--- config.mk ---
export PLATFORM = asap7
export DESIGN_NAME = result_collector
export DESIGN_NICKNAME = d
export VERILOG_FILES = /design/src/rtl/result_collector_pkg.sv /design/src/rtl/delay_pipe.sv /design/src/rtl/result_collector.sv
export SDC_FILE = /design/constraint.sdc
export NUM_CORES = 1
export LEC_CHECK = 0
export BUFFER_PORTS_ARGS = -buffer_cell BUFx4_ASAP7_75t_R
export CORE_MARGIN = 3
export CORE_UTILIZATION = 35
export CORNER = TC
export DETAILED_ROUTE_END_ITERATION = 8
export HOLD_SLACK_MARGIN = 12.0
export PLACE_DENSITY_LB_ADDON = 0.1
export SYNTH_ARGS = -nofsm -noshare
export SYNTH_HDL_FRONTEND = slang
export SYNTH_SLANG_ARGS = --single-unit
--- constraint.sdc ---
# times in ps, capacitances in fF
create_clock -name clk -period 320 [get_ports clk]
set_input_delay 16 -clock clk [delete_from_list [all_inputs] [get_ports clk]]
set_output_delay 16 -clock clk [all_outputs]
set_load 1 [all_outputs]
--- src/rtl/result_collector_pkg.sv ---
// rtl/result_collector_pkg.sv - shared types, defaults and sizing helper for result_collector
// Contents:
//   state_t     : collector FSM states (COLLECT, HOLD)
//   DEF_*       : default parameter values for the collector
//   beat_cnt_w  : width of a counter that must hold 0..BEATS inclusive
package result_collector_pkg;

  typedef enum logic {
    COLLECT = 1'b0,
    HOLD    = 1'b1
  } state_t;

  localparam int DEF_DATA_W  = 8;
  localparam int DEF_BEATS   = 100;
  localparam int DEF_LATENCY = 1;
  localparam int DEF_CNT_W   = 16;

  function automatic int beat_cnt_w(input int beats);
    return $clog2(beats + 1);
  endfunction

endpackage

--- src/rtl/delay_pipe.sv ---
// rtl/delay_pipe.sv - fixed-depth shift register with synchronous active-high reset
// Ports:
//   clk   : clock, all stages advance on posedge
//   reset : synchronous, active-high; clears every stage
//   din   : value entering stage 0
//   dout  : value leaving the last stage, DEPTH cycles after din
module delay_pipe #(
  parameter int WIDTH = 1,
  parameter int DEPTH = 1
) (
  input  logic             clk,
  input  logic             reset,
  input  logic [WIDTH-1:0] din,
  output logic [WIDTH-1:0] dout
);

  logic [WIDTH-1:0] stage [DEPTH];

  always_ff @(posedge clk) begin
    if (reset) begin
      for (int i = 0; i < DEPTH; i++) stage[i] <= '0;
    end else begin
      stage[0] <= din;
      for (int i = 1; i < DEPTH; i++) stage[i] <= stage[i-1];
    end
  end

  assign dout = stage[DEPTH-1];

endmodule

--- src/rtl/result_collector.sv ---
// rtl/result_collector.sv - aligns DUT results to stimulus beats and packs them into handshaked frames
// Optional feature macro: RESULT_COLLECTOR_CHECK_EN (builds the expected-sum pipe and mismatch counters)
// Ports:
//   clk, reset        : single clock, synchronous active-high reset
//   stim_valid/a/b    : operand pair issued to the DUT this cycle
//   res_i             : DUT result bus, sampled LATENCY cycles after its stimulus
//   out_valid/ready   : frame handshake; out_data holds beat k at [k*DATA_W +: DATA_W]
//   beat_cnt          : beats captured in the current frame (BEATS while a frame is held)
//   overflow/drop_cnt : sticky drop flag and saturating drop count
//   mismatch/_cnt     : sticky flag and saturating count of wrong results (0 unless CHECK_EN)
module result_collector
  import result_collector_pkg::*;
#(
  parameter int DATA_W  = DEF_DATA_W,
  parameter int BEATS   = DEF_BEATS,
  parameter int LATENCY = DEF_LATENCY,
  parameter int CNT_W   = DEF_CNT_W
) (
  input  logic                          clk,
  input  logic                          reset,
  input  logic                          stim_valid,
  input  logic [DATA_W-1:0]             stim_a,
  input  logic [DATA_W-1:0]             stim_b,
  input  logic [DATA_W-1:0]             res_i,
  output logic                          out_valid,
  output logic [DATA_W*BEATS-1:0]       out_data,
  input  logic                          out_ready,
  output logic [beat_cnt_w(BEATS)-1:0]  beat_cnt,
  output logic                          overflow,
  output logic [CNT_W-1:0]              drop_cnt,
  output logic                          mismatch,
  output logic [CNT_W-1:0]              mismatch_cnt
);

  localparam int BCW = beat_cnt_w(BEATS);
  localparam logic [BCW-1:0] LAST = BCW'(BEATS - 1);

  state_t            state, state_n;
  logic              beat_v;
  logic              capture;
  logic              clear;
  logic              drop;
  logic [DATA_W-1:0] slot [BEATS];

  delay_pipe #(.WIDTH(1), .DEPTH(LATENCY)) u_valid_pipe (
    .clk   (clk),
    .reset (reset),
    .din   (stim_valid),
    .dout  (beat_v)
  );

  always_ff @(posedge clk) begin
    if (reset) state <= COLLECT;
    else       state <= state_n;
  end

  always_comb begin
    state_n = state;
    capture = 1'b0;
    clear   = 1'b0;
    drop    = 1'b0;
    case (state)
      COLLECT: begin
        if (beat_v) begin
          capture = 1'b1;
          if (beat_cnt == LAST) state_n = HOLD;
        end
      end
      HOLD: begin
        if (out_ready) begin
          // A beat arriving with the handshake opens the next frame at slot 0;
          // with single-beat frames that alone completes the next frame.
          clear   = 1'b1;
          capture = beat_v;
          state_n = (beat_v && LAST == '0) ? HOLD : COLLECT;
        end else if (beat_v) begin
          drop = 1'b1;
        end
      end
      default: state_n = COLLECT;
    endcase
  end

  assign out_valid = (state == HOLD);

  always_ff @(posedge clk) begin
    if (reset) begin
      beat_cnt <= '0;
      overflow <= 1'b0;
      drop_cnt <= '0;
      for (int k = 0; k < BEATS; k++) slot[k] <= '0;
    end else begin
      if (clear) begin
        beat_cnt <= capture ? BCW'(1) : '0;
        for (int k = 0; k < BEATS; k++) slot[k] <= '0;
        if (capture) slot[0] <= res_i;
      end else if (capture) begin
        beat_cnt <= beat_cnt + BCW'(1);
        for (int k = 0; k < BEATS; k++) begin
          if (beat_cnt == BCW'(k)) slot[k] <= res_i;
        end
      end
      if (drop) begin
        overflow <= 1'b1;
        if (drop_cnt != '1) drop_cnt <= drop_cnt + CNT_W'(1);
      end
    end
  end

  for (genvar k = 0; k < BEATS; k++) begin : g_pack
    assign out_data[k*DATA_W +: DATA_W] = slot[k];
  end

`ifdef RESULT_COLLECTOR_CHECK_EN
  logic [DATA_W-1:0] stim_sum;
  logic [DATA_W-1:0] exp_sum;

  assign stim_sum = stim_a + stim_b;

  delay_pipe #(.WIDTH(DATA_W), .DEPTH(LATENCY)) u_sum_pipe (
    .clk   (clk),
    .reset (reset),
    .din   (stim_sum),
    .dout  (exp_sum)
  );

  // Checked on every aligned beat, including beats dropped while a frame is held.
  always_ff @(posedge clk) begin
    if (reset) begin
      mismatch     <= 1'b0;
      mismatch_cnt <= '0;
    end else if (beat_v && res_i != exp_sum) begin
      mismatch <= 1'b1;
      if (mismatch_cnt != '1) mismatch_cnt <= mismatch_cnt + CNT_W'(1);
    end
  end
`else
  logic unused_stim;
  assign unused_stim  = ^{stim_a, stim_b};
  assign mismatch     = 1'b0;
  assign mismatch_cnt = '0;
`endif

endmodule
==> impl_metrics.tcl, run 1 <==
set metrics [dict create \
    peakVddDrop_uv 5720 \
    synth.cell_area_sq_um 469 \
    gp_congestion 0.574 \
    fp-row-count 134 \
    slew_headroom_pct 33.7 \
    m2_length_um 6780 \
    end_kind "flip-flop" \
    final_max_slew_viol_count 0 \
    drtIter0Drc 868 \
    p_per_area_nw_per_um2 9830 \
    synthTopCellsByArea "DFFHQNx1, AND3x1, AO21x1, INVx1, BUFx2" \
    die_y_um 42.6 \
    critPathRequiredTime_ps 406 \
    max_freq_mhz 3210 \
    worstPathCellList "INVx2, AND2x2, NOR2x2, BUFx6f, BUFx6f, AND3x1, AO21x1" \
    pin_count 870 \
    ff_latch_area_sq_um 241 \
    ys.flop_type "DFFHQNx1" \
    cts_sinks 826 \
    cpMostUsedCell "BUFx6f" \
    total_power_mw 5.79 \
    start_kind "flip-flop" \
    fin_crit_sh_pct 97.4 \
    grt_setup_unrepaired "no" \
    dp_hpwl_um 13700 \
    synth_top_area_share_pct 51.3 \
    die_area_sq_um 1820 \
    switchingPower_mw 1.29 \
    async_reset_ff_share_pct 0 \
    synthCells 3828 \
    grt-ovfl-total 0 \
    route.m4.wl_um 2820 \
    worst_pin_slew_ps 212 \
    worstPathMaxFanout 29 \
    ys_warn_count 2 \
    ys_ff_latch 826 \
    ctsHtreeMaxLevel 2 \
    seq_area_frac_synth_pct 51.3 \
    grt_pass1_wl_um 24700 \
    final_design_area_no_fill_sq_um 588 \
    final_cell_mix "BUFx4, INVx1, DFFHQNx1, AND3x1, AO21x1" \
    final_hold_viol_count 0 \
    vias 38200 \
    post-route-min-period_ps 312 \
    p_int_mw 4.50 \
    core_sq_um 1320 \
    clk_latency_ps 104 \
    drt_wl_total_um 18600 \
    setup_viol 0 \
    initial_core_util_pct 35.5 \
    syn2layout_area_growth_pct 25.3 \
    p_comb_share_pct 3.7 \
    syn-mean-instance-area_sq_um 0.123 \
    final_common_cell "BUFx4" \
    drt-pass1-iter-count 5 \
    track_usage_pct 11.6 \
    dpl-instance-area_sq_um 563 \
    grt_pass1_vias 31900 \
    routedWlPerCell_um 3.70 \
    multi_input_area_sq_um 174 \
    drtAntennaViolNets 0 \
    worstHoldPathType "in -> reg" \
    fillers 6950 \
    cts.path.max_buffers 3 \
    die_x_um 42.6 \
    diodes 0 \
    maxCapViolations 0 \
    finClkSkew_ps 8.92 \
    worst_ep_arrival_time_ps 398 \
    critical_path_class "reg -> reg" \
    clockRootBuffer "BUFx8" \
    postLayoutCoreUtil_pct 44.5 \
    worst_slack_ps 8.25 \
    power_leakage_nw 697 \
    io_buffers 836 \
    nets 4697 \
    r2r_slack_ps 8 \
    finalSetupTns_ps 0 \
    route.detailed.drc 0 \
    dr_wl_m3_um 8120 \
    cpLargestDelayFamily "buffers and inverters" \
    synth_cell_types 37 \
    switching_share_pct 22.3 \
    seqPwrFrac_pct 53.0 \
    cts.reportedPaths.clkPinSlew_ps 18 \
    avgViaCountPerCell 7.58 \
    cts_buffers 47 \
    crit_path_max_incr_delay_ps 71 \
    status "finished clean" \
    grt_max_degree 66 \
    cts_tree "built" \
    pwr-share-clk_pct 43.4 \
    pre_cts_slack_ps 9.15 \
    worst_path_max_delay_cell "DFFHQNx2" \
    path_buf_inv 3 \
    synth_top_area_cell "DFFHQNx1" \
    drive_above_1_share_pct 26.8 \
]
cells by family (layout without fill, tap and decap cells):
family          after synthesis  after routing  synth area share, %
simple gates               1093           1093                 21.0
buf+inv                    1072           1933                 11.7
compound gates              829            829                 15.7
flops                       826            826                 51.3
xor+xnor                      7              7                0.248
other cells                   1             17              0.00932
per-stage QoR:
| step | hold WS [ps] | std cells |
|---|---|---|
| 3_5_place_dp | 48.1 | 4911 |
| 4_1_cts | 13.2 | 5035 |
| 3_3_place_gp | 48.1 | 4911 |
| 2_1_floorplan | 22.0 | 3844 |
| 5_1_grt | 15.0 | 5041 |
| 6_report | 21.9 | 5041 |
worst register-to-register path: cells and delay by family, from the launching register on:
| family | cells | stage delay (ps) |
|---|---|---|
| AO/OA/AOI/OAI | 1 | 16 |
| flip-flops | 1 | 71 |
| AND/OR/NAND/NOR | 3 | 97 |
| buffers and inverters | 3 | 110 |
path summary, 6_finish.rpt:
path / start / cells past startpoint / endpoint
setup / recovery: out_valid / 7 / slot[0][155]
hold / removal: res_i[3] / 4 / slot[0][147]
setup reg to reg: out_valid / 7 / slot[0][155]
hold reg to reg: overflow / 1 / overflow
registers in the layout, indices dropped and copies added, names as in the netlist:
| register | flops |
|---|---|
| u_valid_pipe.stage | 1 |
| slot | 800 |
| drop_cnt | 16 |
| out_valid | 1 |
| beat_cnt | 7 |
| overflow | 1 |
synth_stat cells (all sizes together) (4+ instances only):
master / number
BUF: 242
AND2: 26
DFFHQN: 826
OA211: 6
AO21: 797
OR5: 8
OR4: 47
XNOR2: 7
AOI21: 6
AND3: 822
OR3: 53
OR2: 40
AO22: 8
OAI21: 5
OA21: 5
NAND2: 12
AND4: 4
INV: 830
NOR2: 77
cell type report:
| class | count | share of cell area [%] |
|---|---|---|
| Clock inverter | 5 | 0.0743 |
| Sequential cell | 826 | 40.9 |
| Timing Repair Buffer | 1018 | 17.8 |
| Multi-Input combinational cell | 1929 | 29.6 |
| Clock buffer | 80 | 3.58 |
| Tap cell | 336 | 1.67 |
| Tie cell | 17 | 0.126 |
| Inverter | 830 | 6.20 |
timing repair:
item,4_1_cts,5_1_grt
setup buffers,0,5
endpoints found under the setup margin,0,392
endpoints found under the hold margin,278,0
gates resized for setup,0,24
hold buffers,39,0
per-layer routing:
metal  track usage (%)  vias to the layer above  share of wire (%)
M7                   0                        -                  0
M6                   0                        0                  0
M5                3.21                        6                4.9
M4                7.88                      601                 15
M3                21.7                     2654                 44
M2                24.5                    21000                 36
M1                   -                    14000                  -
power by group through the flow:
stage               Sequential, mW  Combinational, mW  Clock (mW)
global route                  3.06              0.222        2.61
finish                        3.06              0.212        2.51
global placement              3.17              0.203           0
CTS                           3.07              0.212        2.53
floorplan                     3.17              0.137           0
detailed placement            3.17              0.202           0
(Power assumes the default switching activity.)
==> run 2: changes to the inputs <==
--- a/config.mk
+++ b/config.mk
@@ -9,6 +9,7 @@
 export CORE_MARGIN = 3
 export CORE_UTILIZATION = 35
 export CORNER = TC
+export CTS_BUF_LIST = BUFx16f_ASAP7_75t_R
 export DETAILED_ROUTE_END_ITERATION = 8
 export HOLD_SLACK_MARGIN = 12.0
 export PLACE_DENSITY_LB_ADDON = 0.1
==> run 2 against run 1 <==
Effect of this change: sequential power hardly changed; largest cell class unchanged; critical path type unchanged; die area stayed put; sequential cell count stayed put; clock-buffer cell count is 25 lower; routed wire length is 0.20% lower.
==> impl_metrics.tcl, run 2 (synthesis gave the netlist of run 1 again) <==
set metrics [dict create \
    status "finished clean" \
    ctsHtreeMaxLevel 2 \
    max_freq_mhz 3210 \
    power_leakage_nw 693 \
    worst_ep_arrival_time_ps 389 \
    clk_latency_ps 86 \
    p_int_mw 4.32 \
    grt_pass1_wl_um 24700 \
    pin_count 870 \
    vias 38000 \
    drtAntennaViolNets 0 \
    r2r_slack_ps 8 \
    cts_tree "built" \
    core_sq_um 1320 \
    cts_buffers 47 \
    fin_crit_sh_pct 97.5 \
    fp-row-count 134 \
    dp_hpwl_um 13700 \
    worst_path_max_delay_cell "DFFHQNx1" \
    post-route-min-period_ps 312 \
    final_max_slew_viol_count 0 \
    worstPathCellList "BUFx3, NAND2x1, OR4x1, BUFx3, OR2x2, AND3x1, AO21x1" \
    worstPathMaxFanout 8 \
    cts_sinks 826 \
    gp_congestion 0.574 \
    clockRootBuffer "BUFx16f" \
    diodes 0 \
    whs_ps 23.5 \
    p_per_area_nw_per_um2 9610 \
    worstHoldPathType "in -> reg" \
    final_common_cell "BUFx4" \
    grt-ovfl-total 0 \
    peakVddDrop_uv 6530 \
    finalSetupTns_ps 0 \
    slew_headroom_pct 35.0 \
    pre_cts_slack_ps 9.15 \
    path_buf_inv 2 \
    drt_wl_total_um 18600 \
    final_hold_viol_count 0 \
    critical_path_class "reg -> reg" \
    grt_pass1_vias 31900 \
    syn2layout_area_growth_pct 24.7 \
    drtIter0Drc 852 \
    p_comb_share_pct 3.7 \
    fin_cells 5029 \
    end_kind "flip-flop" \
    die_area_sq_um 1820 \
    io_buffers 836 \
    worst_slack_ps 8.03 \
    reg_top3 "slot: 800 flops, drop_cnt: 16 flops, beat_cnt: 7 flops" \
    crit_path_max_incr_delay_ps 66 \
    grt_max_degree 66 \
    maxCapViolations 0 \
    nets 4685 \
    pwr-share-clk_pct 41.7 \
    worst_pin_slew_ps 208 \
    cts.reportedPaths.clkPinSlew_ps 20 \
    dp_cells 4911 \
    switching_share_pct 23.1 \
    grt_setup_unrepaired "yes" \
    track_usage_pct 11.6 \
    initial_core_util_pct 35.5 \
    final_cell_mix "BUFx4, INVx1, DFFHQNx1, AND3x1, AO21x1" \
    setup_viol 0 \
    route.detailed.drc 0 \
    die_y_um 42.6 \
    drt-pass1-iter-count 7 \
    cpMostUsedCell "BUFx3" \
    die_x_um 42.6 \
    finClkSkew_ps 8.37 \
    drive_above_1_share_pct 26.5 \
    largest_reg_flops 800 \
    critPathRequiredTime_ps 397 \
    cpLargestDelayFamily "simple AND/OR/NAND/NOR gates" \
    seqPwrFrac_pct 54.5 \
    cts.path.max_buffers 3 \
    regMostFlops "slot" \
    avgViaCountPerCell 7.57 \
    start_kind "flip-flop" \
    routedWlPerCell_um 3.70 \
    switchingPower_mw 1.30 \
]
## run 2: changes by cell type in the layout (fill, tap and decap cells not counted), sizes merged
cell | previous run | this run
BUF | 1098 | 1061
INV | 835 | 860
## run 2: routing by layer
| metal | vias up | global-route usage (%) | wire, um |
|---|---|---|---|
| M1 | 13900 | - | - |
| M4 | 613 | 7.84 | 2810 |
| M6 | 0 | 0 | 6 |
| M3 | 2609 | 21.8 | 8130 |
| M2 | 20900 | 24.4 | 6740 |
| M5 | 6 | 3.19 | 910 |
| M7 | - | 0 | 0 |
## run 2: area by class of cell
class                      instances  area (sq um)
clock buffer                      55          17.6
inverter                         830          36.5
clock inverter                    30          1.81
tap                              336          9.80
multi-input combinational       1929           174
fill                            6968           737
tie                               17         0.744
timing repair buffer            1006           104
sequential                       826           241
## run 2: what timing repair did
action                     CTS  global route
hold buffers                30             0
hold endpoints to repair   175             0
setup endpoints to repair    0           347
gates resized for setup      0            25
setup buffers                0             3
## run 2: power groups by stage
stage / sequential [mW] / combinational, mW / clock (mW)
2_1_floorplan: 3.17 / 0.137 / 0
3_3_place_gp: 3.17 / 0.203 / 0
3_5_place_dp: 3.17 / 0.202 / 0
4_1_cts: 3.07 / 0.210 / 2.37
5_1_grt: 3.06 / 0.220 / 2.44
6_report: 3.07 / 0.210 / 2.35
## run 2: final timing paths
check | start | endpoint | depth (start not counted)
worst max-delay path | beat_cnt[1] | slot[0][38] | 7
worst min-delay path | res_i[6] | slot[0][158] | 4
worst max register to register | beat_cnt[1] | slot[0][38] | 7
worst min register to register | overflow | overflow | 1
## run 2: tightest hold or removal path: stages
cell and delay, ps:
BUFx2 15, BUFx4 30, BUFx3 34, AO21x1 29
## run 2: stage by stage
step | total power, mW | utilization, % | cell area [sq um]
final | 5.62 | 44.3 | 585
after global placement | 3.37 | 42.5 | 563
after detailed placement | 3.37 | 42.5 | 563
after CTS | 5.65 | 44.2 | 584
after floorplan | 3.31 | - | 470
after global routing | 5.72 | 44.3 | 585
==> run 3: changes to the inputs <==
--- a/config.mk
+++ b/config.mk
@@ -6,12 +6,14 @@
 export NUM_CORES = 1
 export LEC_CHECK = 0
 export BUFFER_PORTS_ARGS = -buffer_cell BUFx4_ASAP7_75t_R
+export CORE_ASPECT_RATIO = 1.25
 export CORE_MARGIN = 3
 export CORE_UTILIZATION = 35
 export CORNER = TC
 export CTS_BUF_LIST = BUFx16f_ASAP7_75t_R
 export DETAILED_ROUTE_END_ITERATION = 8
 export HOLD_SLACK_MARGIN = 12.0
+export MAX_ROUTING_LAYER = M5
 export PLACE_DENSITY_LB_ADDON = 0.1
 export SYNTH_ARGS = -nofsm -noshare
 export SYNTH_HDL_FRONTEND = slang
==> run 3 against run 2 <==
Effect of this change: fmax fell by 0.59%; routed wire length up 0.94%; die area is 0.15% higher; sequential power barely moved; critical endpoint is now slot[0][279]; largest cell class unchanged; register-to-register slack got worse by 2 ps; largest power group unchanged.
==> impl_metrics.tcl, run 3 (synthesis gave the netlist of run 1 again) <==
set metrics [dict create \
    routedWlPerCell_um 3.71 \
    reg2reg_to "slot[0][279]" \
    dp_cells 4940 \
    largest_reg_flops 800 \
    cts.path.max_buffers 3 \
    ctsHtreeMaxLevel 2 \
    total_power_mw 5.44 \
    die_area_sq_um 1820 \
    max_freq_mhz 3190 \
    worst_ep_arrival_time_ps 382 \
    peakVddDrop_uv 7400 \
    finalSetupTns_ps 0 \
    final_common_cell "BUFx4" \
    gp_congestion 0.633 \
    postLayoutCoreUtil_pct 44.0 \
    cts_buffers 45 \
    die_y_um 46.9 \
    worstHoldPathType "in -> reg" \
    start_kind "flip-flop" \
    clk_latency_ps 84 \
    r2r_slack_ps 6 \
    final_max_slew_viol_count 0 \
    grt_pass1_vias 31800 \
    power_leakage_nw 686 \
    route.detailed.drc 0 \
    drt-pass1-iter-count 6 \
    r2r_cells 7 \
    m2_length_um 7150 \
    worst_pin_slew_ps 262 \
    drt_wl_total_um 18800 \
    worstPathMaxFanout 55 \
    clockRootBuffer "BUFx16f" \
    syn2layout_area_growth_pct 24.1 \
    diodes 0 \
    fin_cells 5058 \
    initial_core_util_pct 35.4 \
    route.m4.wl_um 3430 \
    setup_viol 0 \
    whs_ps 28.1 \
    maxCapViolations 0 \
    finClkSkew_ps 8.09 \
    final_hold_viol_count 0 \
    grt_setup_unrepaired "yes" \
    cts.reportedPaths.clkPinSlew_ps 17 \
    drtIter0Drc 778 \
    drtAntennaViolNets 0 \
    grt_max_degree 57 \
    startpoint "out_valid" \
    pin_count 870 \
    fin_crit_sh_pct 98.1 \
    critical_path_class "reg -> reg" \
    status "finished clean" \
    critPathRequiredTime_ps 388 \
    hold_path_depth 4 \
    end_kind "flip-flop" \
    io_buffers 836 \
    cts_tree "built" \
    drive_above_1_share_pct 26.1 \
    regMostFlops "slot" \
    final_cell_mix "BUFx4, INVx1, DFFHQNx1, AND3x1, AO21x1" \
    rr_startpoint "out_valid" \
    avgViaCountPerCell 7.46 \
    dr_wl_m3_um 7700 \
    cts_sinks 826 \
    vias 37700 \
    fp-row-count 150 \
    grt-ovfl-total 0 \
    die_x_um 38.8 \
    nets 4676 \
    post-route-min-period_ps 314 \
    core_sq_um 1330 \
    reg_top3 "slot: 800 flops, drop_cnt: 16 flops, beat_cnt: 7 flops" \
    worstHoldStart "res_i[2]" \
    hold_end "slot[0][370]" \
    dp_hpwl_um 13800 \
    slew_headroom_pct 18.0 \
    grt_pass1_wl_um 24900 \
    p_per_area_nw_per_um2 9340 \
    track_usage_pct 15.2 \
]
==> run 3: cell count changes in the layout (fill, tap and decap cells not counted), moves of 3 or more <==
cell	previous run	this run
BUFx2	30	36
BUFx12f	4	1
OR3x1	35	41
OR2x2	40	33
OR2x6	0	7
OR3x2	18	12
BUFx6f	51	36
BUFx16f	55	47
BUFx4f	2	5
INVx1	829	832
==> run 3: how the worst max path moves through the flow <==
stage          slack (ps)      endpoint  cells past startpoint
2_1_floorplan          27  slot[0][192]                      7
5_1_grt                -4   drop_cnt[3]                      8
3_5_place_dp           10   drop_cnt[3]                      7
3_3_place_gp           10  slot[0][223]                      6
4_1_cts                 1  slot[0][308]                      4
6_report                6  slot[0][279]                      7
==> run 3: final cells by class <==
cell class | count | area [sq um]
Clock buffer | 47 | 15.1
Timing Repair Buffer | 999 | 102
Multi-Input combinational cell | 1929 | 174
Sequential cell | 826 | 241
Tap cell | 376 | 11.0
Clock inverter | 34 | 2.32
Inverter | 830 | 36.5
Fill cell | 7048 | 743
Tie cell | 17 | 0.744
==> run 3: worst max-delay path, stage by stage, from the launching register on <==
cell and delay, ps:
DFFHQNx1 62, INVx2 23, AND2x2 31, NOR2x2 14, BUFx6f 30, BUFx10 40, AND3x1 38, AO21x1 16
==> run 3: per-layer routing <==
metal	track usage, %	part of all wire, %
M5	1.91	2.6
M7	-	0
M4	9.74	18
M3	20.4	41
M6	-	0
M2	25.8	38
==> run 3: repair_timing <==
action / CTS / global route
hold buffers: 36 / 0
setup endpoints to repair: 1 / 289
pin swaps: 0 / 1
endpoints found under the hold margin: 156 / 0
resized for setup: 1 / 24
setup buffers: 0 / 1
==> run 3: power breakdown <==
group	total (mW)	switching [mW]	leakage, nW	internal (mW)
combinational	0.206	0.160	479	0.0459
sequential	3.06	0.00197	181	3.06
clock	2.17	1.13	26.0	1.04
total	5.44	1.29	686	4.15
==> run 3: through the flow <==
stage,instance area [sq um],setup slack (ps)
3_5_place_dp,562,10.2
2_1_floorplan,470,26.7
5_1_grt,583,-4.02
3_3_place_gp,562,9.72
6_report,583,6.18
4_1_cts,582,1.09
